**src/rtl/mem_pkg.sv**
```systemverilog
// Shared memory-stage constants: controller state encoding, SRAM data
// width and the default SRAM address width / base address mapping.
package mem_pkg;

    typedef enum logic [1:0] {
        IDLE,
        LO,
        HI,
        DONE
    } state_t;

    localparam int          SRAM_DW       = 16;
    localparam int          SRAM_AW_DEF   = 18;
    localparam logic [31:0] BASE_ADDR_DEF = 32'd1024;

endpackage

```
**src/rtl/sram_mem_ctrl.sv**
```systemverilog
// Splits each 32-bit MEM-stage load/store into two fixed-wait halfword
// accesses (low, then high) on an external 16-bit asynchronous SRAM.
// Ports: clk, rst (sync, active-high); rd_en/wr_en/addr/wdata from EXE/MEM;
// rdata to MEM/WB; ready freezes the pipeline while low; sram_addr,
// sram_dq_o, sram_dq_oe, sram_we_n drive the SRAM; sram_dq_i returns data.
module sram_mem_ctrl
    import mem_pkg::*;
#(
    parameter int          WAIT_CYCLES = 3,
    parameter logic [31:0] BASE_ADDR   = BASE_ADDR_DEF,
    parameter int          SRAM_AW     = SRAM_AW_DEF
) (
    input  logic               clk,
    input  logic               rst,
    input  logic               rd_en,
    input  logic               wr_en,
    input  logic [31:0]        addr,
    input  logic [31:0]        wdata,
    output logic [31:0]        rdata,
    output logic               ready,
    output logic [SRAM_AW-1:0] sram_addr,
    output logic [SRAM_DW-1:0] sram_dq_o,
    input  logic [SRAM_DW-1:0] sram_dq_i,
    output logic               sram_dq_oe,
    output logic               sram_we_n
);

    localparam logic [3:0] LAST = 4'(WAIT_CYCLES - 1);

    state_t             state_q, state_d;
    logic [3:0]         cnt_q, cnt_d;
    logic               op_q, op_d;
    logic [SRAM_AW-1:0] base_q, base_d;
    logic [31:0]        wd_q, wd_d;
    logic [31:0]        rdata_d;
    logic [SRAM_AW-1:0] sram_addr_d;
    logic [SRAM_DW-1:0] dq_d;
    logic               oe_d;
    logic               we_n_d;
    logic               req;
    logic [SRAM_AW-1:0] half_base;

    assign req = rd_en | wr_en;

    // Word offset from the base, scaled to halfwords; wraps below the base.
    assign half_base = SRAM_AW'(((addr - BASE_ADDR) >> 2) << 1);

    always_ff @(posedge clk) begin
        if (rst) begin
            state_q    <= IDLE;
            cnt_q      <= '0;
            op_q       <= 1'b0;
            base_q     <= '0;
            wd_q       <= '0;
            rdata      <= '0;
            sram_addr  <= '0;
            sram_dq_o  <= '0;
            sram_dq_oe <= 1'b0;
            sram_we_n  <= 1'b1;
        end else begin
            state_q    <= state_d;
            cnt_q      <= cnt_d;
            op_q       <= op_d;
            base_q     <= base_d;
            wd_q       <= wd_d;
            rdata      <= rdata_d;
            sram_addr  <= sram_addr_d;
            sram_dq_o  <= dq_d;
            sram_dq_oe <= oe_d;
            sram_we_n  <= we_n_d;
        end
    end

    always_comb begin
        state_d     = state_q;
        cnt_d       = cnt_q;
        op_d        = op_q;
        base_d      = base_q;
        wd_d        = wd_q;
        rdata_d     = rdata;
        sram_addr_d = sram_addr;
        dq_d        = sram_dq_o;
        oe_d        = sram_dq_oe;
        we_n_d      = sram_we_n;
        ready       = 1'b0;

        unique case (state_q)
            IDLE: begin
                ready = ~req;
                if (req) begin
                    state_d     = LO;
                    cnt_d       = '0;
                    op_d        = wr_en;
                    base_d      = half_base;
                    wd_d        = wdata;
                    sram_addr_d = half_base;
                    dq_d        = wdata[15:0];
                    oe_d        = wr_en;
                    we_n_d      = ~wr_en;
                end
            end
            LO: begin
                if (cnt_q == LAST) begin
                    state_d     = HI;
                    cnt_d       = '0;
                    if (!op_q) begin
                        rdata_d[15:0] = sram_dq_i;
                    end
                    sram_addr_d = base_q + SRAM_AW'(1);
                    dq_d        = wd_q[31:16];
                    oe_d        = op_q;
                    we_n_d      = ~op_q;
                end else begin
                    cnt_d  = cnt_q + 4'd1;
                    // Strobe released on the last cycle to hold data past WE rise.
                    we_n_d = ~(op_q && (cnt_q + 4'd1 != LAST));
                end
            end
            HI: begin
                if (cnt_q == LAST) begin
                    state_d = DONE;
                    cnt_d   = '0;
                    if (!op_q) begin
                        rdata_d[31:16] = sram_dq_i;
                    end
                    oe_d    = 1'b0;
                    we_n_d  = 1'b1;
                end else begin
                    cnt_d  = cnt_q + 4'd1;
                    we_n_d = ~(op_q && (cnt_q + 4'd1 != LAST));
                end
            end
            DONE: begin
                ready   = 1'b1;
                state_d = IDLE;
                oe_d    = 1'b0;
                we_n_d  = 1'b1;
            end
        endcase
    end

endmodule

```
**config.mk**
```make
export PLATFORM = ihp-sg13g2
export DESIGN_NAME = sram_mem_ctrl
export DESIGN_NICKNAME = d
export VERILOG_FILES = /design/src/rtl/mem_pkg.sv /design/src/rtl/sram_mem_ctrl.sv
export SDC_FILE = /design/constraint.sdc
export NUM_CORES = 1
export LEC_CHECK = 0
export BUFFER_PORTS_ARGS = -buffer_cell sg13g2_buf_2
export CAP_MARGIN = 25
export CORE_ASPECT_RATIO = 1.1
export CORE_MARGIN = 20
export CORE_UTILIZATION = 49
export CTS_CLUSTER_SIZE = 4
export DETAILED_ROUTE_END_ITERATION = 8
export HOLD_SLACK_MARGIN = 0.05
export PLACE_DENSITY = 0.79
export SYNTH_ARGS = -nofsm -noshare
export SYNTH_HDL_FRONTEND = slang
export SYNTH_SLANG_ARGS = --single-unit
```
**constraint.sdc**
```tcl
create_clock -name clk -period 1.1 [get_ports clk]
set_input_delay 0.055 -clock clk [delete_from_list [all_inputs] [get_ports clk]]
set_output_delay 0.055 -clock clk [all_outputs]
set_load 0.02 [all_outputs]
```
==> results of run 1 <==
-- cells in the mapped netlist, drive strengths merged (8+ instances only) --
library cell  number  area [um2]
dfrbpq           108        5290
a21oi             75         789
nand2b             8        78.0
nand3              9        81.6
buf               58         651
a221oi            31         450
nand4             11         120
o21ai             21         191
nor3              59         543
nand2            121         951
inv                9        49.0
and2              28         254
nor2              16         120
-- worst register-to-register path: stages (launching register included) --
cell and delay (ns):
dfrbpq_1 0.17, buf_2 0.08, nor2_2 0.08, nand3_1 0.16, buf_4 0.13, buf_8 0.08, a221oi_1 0.23, nor3_1 0.10
-- final cells by class --
cell class	count	area share, %
Tie cell	108	5.39
Clock buffer	17	5.15
Inverter	9	0.349
Timing Repair Buffer	319	24.4
Clock inverter	4	0.150
Multi-Input combinational cell	413	28.1
Sequential cell	108	36.4
-- cell families after synthesis --
kind of cell / Yosys count / synth area share, %
simple gates: 272 / 24.0
compound gates: 136 / 15.4
flops: 108 / 52.8
buf+inv: 67 / 6.99
xor+xnor: 4 / 0.580
mux: 1 / 0.181
other cells: 1 / 0.0725
-- final timing paths --
kind         startpoint           end  slack, ns  cells past startpoint
min reg2reg   base_q[6]     base_q[6]       0.30                      2
max reg2reg    cnt_q[3]  sram_dq_o[2]      -0.07                      7
min            wdata[3]  sram_dq_o[3]       0.09                      4
max            cnt_q[3]  sram_dq_o[2]      -0.07                      7
-- per-stage QoR --
step | hold slack [ns] | instance area [um2] | utilization, % | setup TNS (ns)
after global placement | 0.211 | 12300 | 63.2 | -0.286
final | 0.0914 | 14500 | 74.5 | -0.490
after detailed placement | 0.209 | 12300 | 63.2 | -1.55
after CTS | 0.0507 | 14200 | 72.7 | 0
after global routing | 0.0766 | 14500 | 74.5 | -4.58
after floorplan | 0.154 | 10800 | - | 0
-- power by group --
part           switching (uW)  total, uW  internal [uW]
Combinational             682       1330            645
Sequential               96.2       5730           5640
Clock                    1110       3300           2190
Total                    1890      10400           8470
-- what timing repair did --
item / in CTS / in global routing
setup endpoints to repair: 78 / 85
setup buffers: 10 / 16
pin swaps: 6 / 19
hold buffers: 60 / 1
gates resized for setup: 11 / 46
hold endpoints to repair: 83 / 1
-- registers in the layout (all words and copies together) (netlist names) --
| signal | count |
|---|---|
| wd_q | 16 |
| state_q | 2 |
| rdata | 32 |
| op_q | 1 |
| sram_dq_o | 16 |
| sram_we_n | 1 |
| cnt_q | 4 |
| sram_addr | 18 |
| sram_dq_oe | 1 |
| base_q | 17 |
-- metal layers --
| layer | up-vias | global-route usage (%) | part of all wire, % | routed length, um |
|---|---|---|---|---|
| Metal1 | 2803 | - | - | - |
| Metal2 | 2525 | 26.8 | 57 | 14100 |
| Metal3 | 218 | 13.2 | 38 | 9500 |
| Metal4 | 2 | 0.0672 | 4.7 | 1160 |
| Metal5 | - | 0 | 0.14 | 34 |
==> qor.json, run 1 <==
{
  "setup_path": {
    "critPathLaunchType": "flop",
    "crit_fanout": 4,
    "arrival_ns": 1.33,
    "criticalPathCategory": "reg2reg",
    "critical_path.n_buffers_inverters": 3,
    "slowest_stage": "a221oi_1",
    "worstSetupEndpointType": "flop",
    "critical-path-top-delay-family": "simple AND/OR/NAND/NOR gates",
    "worst_path_largest_cell_delay_ns": 0.23,
    "worst_ep_required_time_ns": 1.26,
    "ordered_list_of_cells_on_the_worst_path": "buf_2, nor2_2, nand3_1, buf_4, buf_8, a221oi_1, nor3_1"
  },
  "final_layout": {
    "mostFrequentLayoutCells": "buf_2 (168), tiehi (108), dfrbpq_1 (104)",
    "area_overhead_vs_synth_pct": 45.2,
    "area_of_the_multi_input_gates_um2": 4090,
    "layout_cell_share_with_drive_strength_beyond_1_pct": 28.9,
    "finalNonFillerCells": 978,
    "mostFrequentLayoutCell": "buf_2",
    "design.final.nets": 1060,
    "num_antenna_cells": 0,
    "final-seq-area_um2": 5300,
    "final.fill_count": 801
  },
  "synthesis": {
    "netlist-cell-type-count": 37,
    "synth-main-ff-cell": "dfrbpq_1",
    "synth_seq_area_share_pct": 52.8,
    "avg_inst_size_synth_um2": 17.0,
    "yosysWarnings": 1,
    "yosys_register_bits": 108,
    "cell_area_synth_um2": 10000,
    "synthesis.instances": 589
  },
  "die": {
    "die_x_um": 176,
    "die_height_um": 190,
    "core_area_um2": 19500,
    "std_cell_rows": 38,
    "die_area_um2": 33500,
    "top_level_ports": 153,
    "n_tap_cell": 0,
    "start_util_pct": 51.3
  },
  "power_and_ir_drop": {
    "ir_worst_vdd_mv": 13.9,
    "power.density_nw_per_um2": 712,
    "p_leak_uw": 0.438,
    "p_total_uw": 10400
  },
  "sta": {
    "setup_viol_count_final": 16,
    "drv_fanout": 1,
    "hold_violations": 0,
    "report.final.slew_viol_count": 0,
    "timing.final.crit_period_ns": 1.17,
    "fin_worst_skew_ns": 0.0219,
    "grt_setup_unrepaired": "true",
    "clock.fmax_mhz": 857,
    "setup_slack_ns": -0.0670,
    "slew_headroom_pct": 86.9,
    "least_margin_pin_slew_ns": 0.329,
    "layout_worst_path_cycle_share_pct": 106
  },
  "routing": {
    "wirelength_mm": 24.7,
    "vias_per_cell": 5.67,
    "ant_nets": 0,
    "drt-wirelength-per-cell_um": 25.3,
    "vias": 5548,
    "drc": 0,
    "initialDrtViolationCount": 430,
    "drt_pre_antenna_iters": 5
  },
  "outcome": {
    "failing_checks": "fanout limit, setup timing",
    "run_status": "finished, violations left"
  },
  "grt": {
    "grt_antenna_before_repair": 0,
    "grtUsageTotal_pct": 9.60,
    "grt_max_degree": 17,
    "grt_remaining_overflow": 0,
    "grt_first_pass_wirelength_mm": 37.0,
    "first_global_vias": 5455
  },
  "clocking": {
    "h-tree-depth": 4,
    "clk_latency_ns": 0.31,
    "numCtsBuffers": 17,
    "clkSinkCount": 108,
    "clk_transition_reported_paths_ns": 0.03,
    "clock-root-buffer": "buf_8",
    "tritoncts": "done",
    "cts-root-to-sink-buffers": 2
  },
  "placed_design": {
    "gpl.final_weighted_congestion": 0.573,
    "dp_hpwl_mm": 18.0,
    "numPlacedInstances": 872,
    "pre_cts_ws_ns": -0.0903,
    "port_buffers": 137
  },
  "run": {
    "maxCapViolations": 0
  },
  "hold_path": {
    "worstHoldPathType": "in2reg"
  }
}
No activity file was read; power rests on OpenSTA's default activity.
==> inputs of run 2 (changes only) <==
Settings changed: CELL_PAD_IN_SITES_DETAIL_PLACEMENT set to 2, CELL_PAD_IN_SITES_GLOBAL_PLACEMENT set to 2, CORE_UTILIZATION 49 to 32, PLACE_DENSITY 0.79 to 0.8.
==> run 2 against run 1 <==
The run still ends with fanout limit, setup timing unresolved. Die area increased by 41%. Register-to-register slack improved by 0.04 ns. Worst setup slack improved by 0.040 ns. Highest routed layer is now Metal4.
==> qor.json, run 2 (synthesis results as in run 1) <==
{
  "power_and_ir_drop": {
    "p_total": {"value": 10500, "unit": "uW", "change": "was 10400 uW"},
    "clkPwrFrac": {"value": 32.3, "unit": "%", "change": "was 31.8%"},
    "p_leak": {"value": 1.08, "unit": "uW", "change": "was 0.438 uW"},
    "sw_frac_of_total": {"value": 19.4, "unit": "%", "change": "was 18.2%"},
    "comb_power_share": {"value": 13.1, "unit": "%", "change": "was 12.8%"},
    "sequentialPowerShare": {"value": 54.6, "unit": "%", "change": "was 55.4%"},
    "cellInternalPower": {"value": 8480, "unit": "uW", "change": "was 8470 uW"},
    "p_switching": {"value": 2030, "unit": "uW", "change": "was 1890 uW"},
    "ir_worst_vdd": {"value": 7.97, "unit": "mV", "change": "was 13.9 mV"},
    "power.density": {"value": 704, "unit": "nW/um2", "change": "was 712 nW/um2"}
  },
  "clocking": {
    "cts-root-to-sink-buffers": {"value": 2, "change": "unchanged"},
    "clkSinkCount": {"value": 108, "change": "unchanged"},
    "clk_latency": {"value": 0.31, "unit": "ns", "change": "about the same"},
    "numCtsBuffers": {"value": 17, "change": "unchanged"},
    "tritoncts": {"value": "done", "change": "unchanged"},
    "h-tree-depth": {"value": 4, "change": "unchanged"},
    "clk_transition_reported_paths": {"value": 0.03, "unit": "ns", "change": "about the same"},
    "clock-root-buffer": {"value": "buf_8", "change": "unchanged"}
  },
  "placed_design": {
    "gpl.final_weighted_congestion": {"value": 0.553, "change": "was 0.573"},
    "port_buffers": {"value": 137, "change": "unchanged"},
    "dp_hpwl": {"value": 21.0, "unit": "mm", "change": "was 18.0 mm"}
  },
  "setup_path": {
    "critPathLaunch": {"value": "state_q[0]", "change": "was cnt_q[3]"},
    "worst_ep_required_time": {"value": 1.27, "unit": "ns", "change": "was 1.26 ns"},
    "r2r_cells": {"value": 6, "change": "was 7"},
    "r2r_end": {"value": "wd_q[27]", "change": "was sram_dq_o[2]"},
    "crit_fanout": {"value": 5, "change": "was 4"},
    "setup.worst_path.end": {"value": "wd_q[27]", "change": "was sram_dq_o[2]"},
    "r2r-start": {"value": "state_q[0]", "change": "was cnt_q[3]"},
    "criticalPathCategory": {"value": "reg2reg", "change": "unchanged"},
    "critPathLaunchType": {"value": "flop", "change": "unchanged"},
    "worst-r2r-setup-slack": {"value": -0.03, "unit": "ns", "change": "was -0.07 ns"},
    "arrival": {"value": 1.29, "unit": "ns", "change": "was 1.33 ns"},
    "worstSetupEndpointType": {"value": "flop", "change": "unchanged"}
  },
  "sta": {
    "setup_slack": {"value": -0.0270, "unit": "ns", "change": "was -0.0670 ns"},
    "drv_fanout": {"value": 1, "change": "unchanged"},
    "least_margin_pin_slew": {"value": 0.323, "unit": "ns", "change": "was 0.329 ns"},
    "timing.final.crit_period": {"value": 1.13, "unit": "ns", "change": "was 1.17 ns"},
    "grt_setup_unrepaired": {"value": "true", "change": "unchanged"},
    "report.final.slew_viol_count": {"value": 0, "change": "unchanged"},
    "clock.fmax": {"value": 887, "unit": "MHz", "change": "was 857 MHz"},
    "hold_violations": {"value": 0, "change": "unchanged"},
    "slew_headroom": {"value": 87.1, "unit": "%", "change": "was 86.9%"},
    "setup_viol_count_final": {"value": 12, "change": "was 16"},
    "fin_worst_skew": {"value": 0.0181, "unit": "ns", "change": "was 0.0219 ns"},
    "layout_worst_path_cycle_share": {"value": 102, "unit": "%", "change": "was 106%"}
  },
  "final_layout": {
    "largest_register_ffs": {"value": 32, "change": "unchanged"},
    "num_antenna_cells": {"value": 0, "change": "unchanged"},
    "finish.utilization": {"value": 48.8, "unit": "%", "change": "was 74.5%"},
    "layout_cell_share_with_drive_strength_beyond_1": {"value": 30.4, "unit": "%", "change": "was 28.9%"},
    "largest_register": {"value": "rdata", "change": "unchanged"},
    "mostFrequentLayoutCell": {"value": "buf_2", "change": "unchanged"},
    "mostFrequentLayoutCells": {"value": "buf_2 (158), tiehi (108), dfrbpq_1 (102)", "change": "was buf_2 (168), tiehi (108), dfrbpq_1 (104)"},
    "design.final.nets": {"value": 1058, "change": "was 1060"},
    "top_flop_regs": {"value": "rdata: 32 flops, sram_addr: 18 flops, base_q: 17 flops", "change": "unchanged"},
    "final.fill_count": {"value": 1884, "change": "was 801"},
    "area_overhead_vs_synth": {"value": 49.0, "unit": "%", "change": "was 45.2%"}
  },
  "die": {
    "die_x": {"value": 209, "unit": "um", "change": "was 176 um"},
    "top_level_ports": {"value": 153, "change": "unchanged"},
    "std_cell_rows": {"value": 48, "change": "was 38"},
    "die_height": {"value": 226, "unit": "um", "change": "was 190 um"},
    "die_area": {"value": 47100, "unit": "um2", "change": "was 33500 um2"},
    "start_util": {"value": 32.8, "unit": "%", "change": "was 51.3%"},
    "n_tap_cell": {"value": 0, "change": "unchanged"},
    "core_area": {"value": 30600, "unit": "um2", "change": "was 19500 um2"}
  },
  "routing": {
    "wirelength": {"value": 29.5, "unit": "mm", "change": "was 24.7 mm"},
    "drc": {"value": 0, "change": "unchanged"},
    "ant_nets": {"value": 0, "change": "unchanged"},
    "wirelength_metal2": {"value": 17.0, "unit": "mm", "change": "was 14.1 mm"},
    "vias_per_cell": {"value": 5.62, "change": "was 5.67"},
    "drt-wirelength-per-cell": {"value": 30.3, "unit": "um", "change": "was 25.3 um"},
    "wl_metal3": {"value": 12.0, "unit": "mm", "change": "was 9.50 mm"},
    "drt_pre_antenna_iters": {"value": 4, "change": "was 5"},
    "initialDrtViolationCount": {"value": 244, "change": "was 430"},
    "vias": {"value": 5488, "change": "was 5548"},
    "detailroute.wirelength.metal4": {"value": 471, "unit": "um", "change": "was 1.16 mm"}
  },
  "hold_path": {
    "worstHoldPathType": {"value": "in2reg", "change": "unchanged"}
  },
  "grt": {
    "grt_antenna_before_repair": {"value": 0, "change": "unchanged"},
    "grtUsageTotal": {"value": 8.12, "unit": "%", "change": "was 9.60%"},
    "first_global_vias": {"value": 6029, "change": "was 5455"},
    "grt_max_degree": {"value": 17, "change": "unchanged"},
    "grt_remaining_overflow": {"value": 0, "change": "unchanged"},
    "grt_first_pass_wirelength": {"value": 43.7, "unit": "mm", "change": "was 37.0 mm"}
  },
  "outcome": {
    "run_status": {"value": "finished, violations left", "change": "unchanged"},
    "failing_checks": {"value": "fanout limit, setup timing", "change": "unchanged"}
  },
  "run": {
    "maxCapViolations": {"value": 0, "change": "unchanged"}
  }
}
[run 2: changes by cell type in the layout (fill, tap and decap cells not counted), sizes merged]
cell	change
buf	-2
[run 2: routing by layer]
metal / share of wire (%) / vias to the layer above / global-route usage, %
Metal4: 1.6 / 0 / 0.0556
Metal1: - / 2810 / -
Metal2: 58 / 2605 / 21.3
Metal5: 0 / - / 0
Metal3: 41 / 73 / 12.0
[run 2: layout make-up]
cell class	instances	area (um2)	area share (%)
Clock buffer	17	749	5.02
Clock inverter	4	21.8	0.146
Inverter	9	49.0	0.328
Multi-Input combinational cell	413	4160	27.9
Sequential cell	108	5300	35.5
Tie cell	108	784	5.25
Timing Repair Buffer	317	3860	25.8
[run 2: what timing repair did]
| action | in CTS | in global routing |
|---|---|---|
| resized for setup | 16 | 51 |
| setup buffers | 11 | 11 |
| pin swaps | 7 | 33 |
| hold buffers | 61 | 0 |
| setup endpoints to repair | 77 | 56 |
| hold endpoints to repair | 85 | 0 |
[run 2: worst min path at each step]
stage | slack, ns | from | cells after the start | to
after global routing | 0.09 | addr[11] | 4 | base_q[10]
final | 0.08 | wr_en | 4 | sram_dq_oe
after detailed placement | 0.23 | rst | 2 | sram_addr[9]
after CTS | 0.05 | addr[15] | 4 | sram_addr[14]
after floorplan | 0.15 | sram_dq_i[10] | 2 | rdata[10]
after global placement | 0.23 | rst | 2 | sram_addr[9]
[run 2: per-stage QoR]
stage / hold WS [ns] / std cells / setup WS, ns / area (um2) / TNS, ns
after floorplan: 0.154 / 696 / 0.000188 / 10800 / 0
after global placement: 0.229 / 873 / -0.00778 / 12500 / -0.0142
after detailed placement: 0.230 / 873 / -0.0916 / 12500 / -2.94
after CTS: 0.0542 / 966 / 0.000303 / 14400 / 0
after global routing: 0.0878 / 976 / -0.0968 / 14900 / -1.12
final: 0.0815 / 976 / -0.0270 / 14900 / -0.160
[run 2: critical path: stages (launching register included)]
cell and delay [ns]:
dfrbpq_2 0.21, nor2_2 0.10, nor2b_2 0.18, buf_4 0.14, buf_1 0.13, nand2_1 0.11
a21oi_1 0.12
[run 2: power groups by stage]
| stage | Clock [uW] | Combinational (uW) | Sequential, uW |
|---|---|---|---|
| after floorplan | 0 | 574 | 5830 |
| final | 3390 | 1380 | 5740 |
| after global routing | 3610 | 1510 | 5750 |
| after CTS | 3450 | 1280 | 5730 |
| after global placement | 0 | 1080 | 5770 |
| after detailed placement | 0 | 1120 | 5780 |
==> inputs of run 3 (changes only) <==
Settings changed: CAP_MARGIN 25 to 20, CTS_BUF_LIST set to sg13g2_buf_2 sg13g2_buf_4 sg13g2_buf_8, SKIP_CTS_REPAIR_TIMING set to 1.
==> run 3 against run 2 <==
The run still ends with fanout limit, setup timing unresolved. Largest cell class unchanged. Via count shrank 1.3%. Non-clock buffer count shrank 18. Sequential cell count is the same.
==> qor.json, run 3 (synthesis results as in run 1) <==
{
  "outcome": {
    "run_status": {"value": "finished, violations left", "change": "unchanged"},
    "failing_checks": {"value": "fanout limit, setup timing", "change": "unchanged"}
  },
  "grt": {
    "grtUsageTotal": {"value": 7.31, "unit": "%", "change": "was 8.12%"},
    "grt_max_degree": {"value": 17, "change": "unchanged"},
    "grt_remaining_overflow": {"value": 0, "change": "unchanged"},
    "first_global_vias": {"value": 5634, "change": "was 6029"},
    "grt_antenna_before_repair": {"value": 0, "change": "unchanged"},
    "grt_first_pass_wirelength": {"value": 39.5, "unit": "mm", "change": "was 43.7 mm"}
  },
  "final_layout": {
    "mostFrequentLayoutCell": {"value": "buf_2", "change": "unchanged"},
    "final.fill_count": {"value": 1975, "change": "was 1884"},
    "num_antenna_cells": {"value": 0, "change": "unchanged"},
    "top_flop_regs": {"value": "rdata: 32 flops, sram_addr: 18 flops, base_q: 17 flops", "change": "unchanged"},
    "area_overhead_vs_synth": {"value": 41.2, "unit": "%", "change": "was 49.0%"},
    "largest_register": {"value": "rdata", "change": "unchanged"},
    "finalNonFillerCells": {"value": 958, "change": "was 976"},
    "postLayoutCellArea": {"value": 14100, "unit": "um2", "change": "was 14900 um2"},
    "largest_register_ffs": {"value": 32, "change": "unchanged"},
    "design.final.nets": {"value": 1040, "change": "was 1058"},
    "mostFrequentLayoutCells": {"value": "buf_2 (158), tiehi (108), dfrbpq_1 (102)", "change": "unchanged"},
    "layout_cell_share_with_drive_strength_beyond_1": {"value": 30.6, "unit": "%", "change": "was 30.4%"}
  },
  "setup_path": {
    "slowest_stage": {"value": "nor4_1", "change": "was dfrbpq_2"},
    "crit_fanout": {"value": 5, "change": "unchanged"},
    "criticalPathCategory": {"value": "reg2reg", "change": "unchanged"},
    "arrival": {"value": 1.26, "unit": "ns", "change": "was 1.29 ns"},
    "worstSetupEndpointType": {"value": "flop", "change": "unchanged"},
    "worst_ep_required_time": {"value": 1.21, "unit": "ns", "change": "was 1.27 ns"},
    "worst-r2r-setup-slack": {"value": -0.05, "unit": "ns", "change": "was -0.03 ns"},
    "critPathMostFrequentCell": "buf_1",
    "critPathLaunchType": {"value": "flop", "change": "unchanged"},
    "worst_path_largest_cell_delay": {"value": 0.37, "unit": "ns", "change": "was 0.21 ns"},
    "ordered_list_of_cells_on_the_worst_path": {"value": "buf_2, buf_1, buf_1, nor4_1, o21ai_1, nand3_1", "change": "was nor2_2, nor2b_2, buf_4, buf_1, nand2_1, a21oi_1"}
  },
  "power_and_ir_drop": {
    "p_switching": {"value": 1810, "unit": "uW", "change": "was 2030 uW"},
    "p_leak": {"value": 1.10, "unit": "uW", "change": "was 1.08 uW"},
    "ir_worst_vdd": {"value": 8.54, "unit": "mV", "change": "was 7.97 mV"},
    "clkPwrFrac": {"value": 23.6, "unit": "%", "change": "was 32.3%"},
    "comb_power_share": {"value": 14.1, "unit": "%", "change": "was 13.1%"},
    "sequentialPowerShare": {"value": 62.3, "unit": "%", "change": "was 54.6%"},
    "cellInternalPower": {"value": 7370, "unit": "uW", "change": "was 8480 uW"},
    "power.density": {"value": 649, "unit": "nW/um2", "change": "was 704 nW/um2"},
    "sw_frac_of_total": {"value": 19.8, "unit": "%", "change": "was 19.4%"}
  },
  "sta": {
    "fin_worst_skew": {"value": 0.00651, "unit": "ns", "change": "was 0.0181 ns"},
    "timing.final.crit_period": {"value": 1.15, "unit": "ns", "change": "was 1.13 ns"},
    "layout_worst_path_cycle_share": {"value": 104, "unit": "%", "change": "was 102%"},
    "hold_violations": {"value": 0, "change": "unchanged"},
    "clock.fmax": {"value": 872, "unit": "MHz", "change": "was 887 MHz"},
    "setup_viol_count_final": {"value": 3, "change": "was 12"},
    "drv_fanout": {"value": 1, "change": "unchanged"},
    "setup_slack": {"value": -0.0469, "unit": "ns", "change": "was -0.0270 ns"},
    "slew_headroom": {"value": 84.1, "unit": "%", "change": "was 87.1%"},
    "report.final.slew_viol_count": {"value": 0, "change": "unchanged"},
    "timing.hold.ws": {"value": 0.0748, "unit": "ns", "change": "was 0.0815 ns"},
    "grt_setup_unrepaired": {"value": "true", "change": "unchanged"},
    "least_margin_pin_slew": {"value": 0.399, "unit": "ns", "change": "was 0.323 ns"}
  },
  "routing": {
    "initialDrtViolationCount": {"value": 259, "change": "was 244"},
    "drt_pre_antenna_iters": {"value": 4, "change": "unchanged"},
    "vias_per_cell": {"value": 5.66, "change": "was 5.62"},
    "wirelength": {"value": 28.4, "unit": "mm", "change": "was 29.5 mm"},
    "ant_nets": {"value": 0, "change": "unchanged"},
    "vias": {"value": 5419, "change": "was 5488"},
    "drt-wirelength-per-cell": {"value": 29.7, "unit": "um", "change": "was 30.3 um"},
    "drc": {"value": 0, "change": "unchanged"}
  },
  "clocking": {
    "tritoncts": {"value": "done", "change": "unchanged"},
    "h-tree-depth": {"value": 4, "change": "unchanged"},
    "clkSinkCount": {"value": 108, "change": "unchanged"},
    "clk_latency": {"value": 0.24, "unit": "ns", "change": "was 0.31 ns"},
    "clk_transition_reported_paths": {"value": 0.04, "unit": "ns", "change": "was 0.03 ns"},
    "numCtsBuffers": {"value": 17, "change": "unchanged"},
    "cts-root-to-sink-buffers": {"value": 2, "change": "unchanged"},
    "clock-root-buffer": {"value": "buf_8", "change": "unchanged"}
  },
  "die": {
    "die_x": {"value": 209, "unit": "um", "change": "unchanged"},
    "start_util": {"value": 32.8, "unit": "%", "change": "unchanged"},
    "core_area": {"value": 30600, "unit": "um2", "change": "unchanged"},
    "die_height": {"value": 226, "unit": "um", "change": "unchanged"},
    "die_area": {"value": 47100, "unit": "um2", "change": "unchanged"},
    "n_tap_cell": {"value": 0, "change": "unchanged"},
    "top_level_ports": {"value": 153, "change": "unchanged"},
    "std_cell_rows": {"value": 48, "change": "unchanged"}
  },
  "placed_design": {
    "dp_hpwl": {"value": 21.0, "unit": "mm", "change": "unchanged"},
    "placement.cell_area": {"value": 12500, "unit": "um2", "change": "unchanged"},
    "port_buffers": {"value": 137, "change": "unchanged"},
    "gpl.final_weighted_congestion": {"value": 0.553, "change": "unchanged"},
    "numPlacedInstances": {"value": 873, "change": "unchanged"}
  },
  "hold_path": {
    "worstHoldPathType": {"value": "in2reg", "change": "unchanged"}
  },
  "run": {
    "maxCapViolations": {"value": 0, "change": "unchanged"}
  }
}
run 3: changes by cell type in the layout (fill, tap and decap cells not counted), moves of 2 or more:
cell / before / now
buf_1: 53 / 57
buf_16: 23 / 4
buf_4: 19 / 17
buf_8: 20 / 38
dlygate4sd3_1: 61 / 42
nand2_1: 100 / 95
nand2_2: 21 / 26
nor3_1: 43 / 51
nor3_2: 16 / 8
run 3: final timing paths:
check	startpoint	endpoint	cells past startpoint
worst min register to register	base_q[1]	base_q[1]	2
worst max-delay path	state_q[0]	sram_addr[17]	6
worst min-delay path	wdata[2]	sram_dq_o[2]	4
worst max register to register	state_q[0]	sram_addr[17]	6
run 3: routing by layer:
metal / vias up / track usage, % / part of all wire (%) / wire length [um]
Metal1: 2766 / - / - / -
Metal2: 2574 / 18.1 / 57 / 16200
Metal3: 77 / 11.6 / 41 / 11800
Metal4: 2 / 0.0741 / 1.5 / 416
Metal5: - / 0 / 0.0070 / 2
run 3: power groups by stage:
stage | registers, uW | logic (uW) | clock network, uW
floorplan | 5830 | 574 | 0
global placement | 5770 | 1080 | 0
detailed placement | 5780 | 1120 | 0
CTS | 5720 | 1130 | 2210
global route | 5740 | 1420 | 2350
finish | 5720 | 1290 | 2160
run 3: worst max-delay path: cells and delay by family, from the launching register on:
kind | cells | cell delay, ns
AND/OR/NAND/NOR | 2 | 0.43
flip-flops | 1 | 0.20
AO/OA/AOI/OAI | 1 | 0.11
buffers and inverters | 3 | 0.27
run 3: area by class of cell:
class | instances | area, um2 | area share, %
multi-input cells | 413 | 4130 | 29.2
flip-flops and latches | 108 | 5300 | 37.5
clock buffers | 17 | 401 | 2.84
inverters | 9 | 49.0 | 0.346
clock inverters | 4 | 21.8 | 0.154
tie cells | 108 | 784 | 5.54
repair buffers | 299 | 3460 | 24.4
run 3: through the flow:
step,setup TNS [ns],setup slack (ns),power [uW],util (%)
2_1_floorplan,0,0.000188,6400,-
3_3_place_gp,-0.0142,-0.00778,6850,40.8
3_5_place_dp,-2.94,-0.0916,6900,40.8
4_1_cts,-5.78,-0.126,9050,42.2
5_1_grt,-3.09,-0.151,9510,46.3
6_report,-0.105,-0.0469,9180,46.3
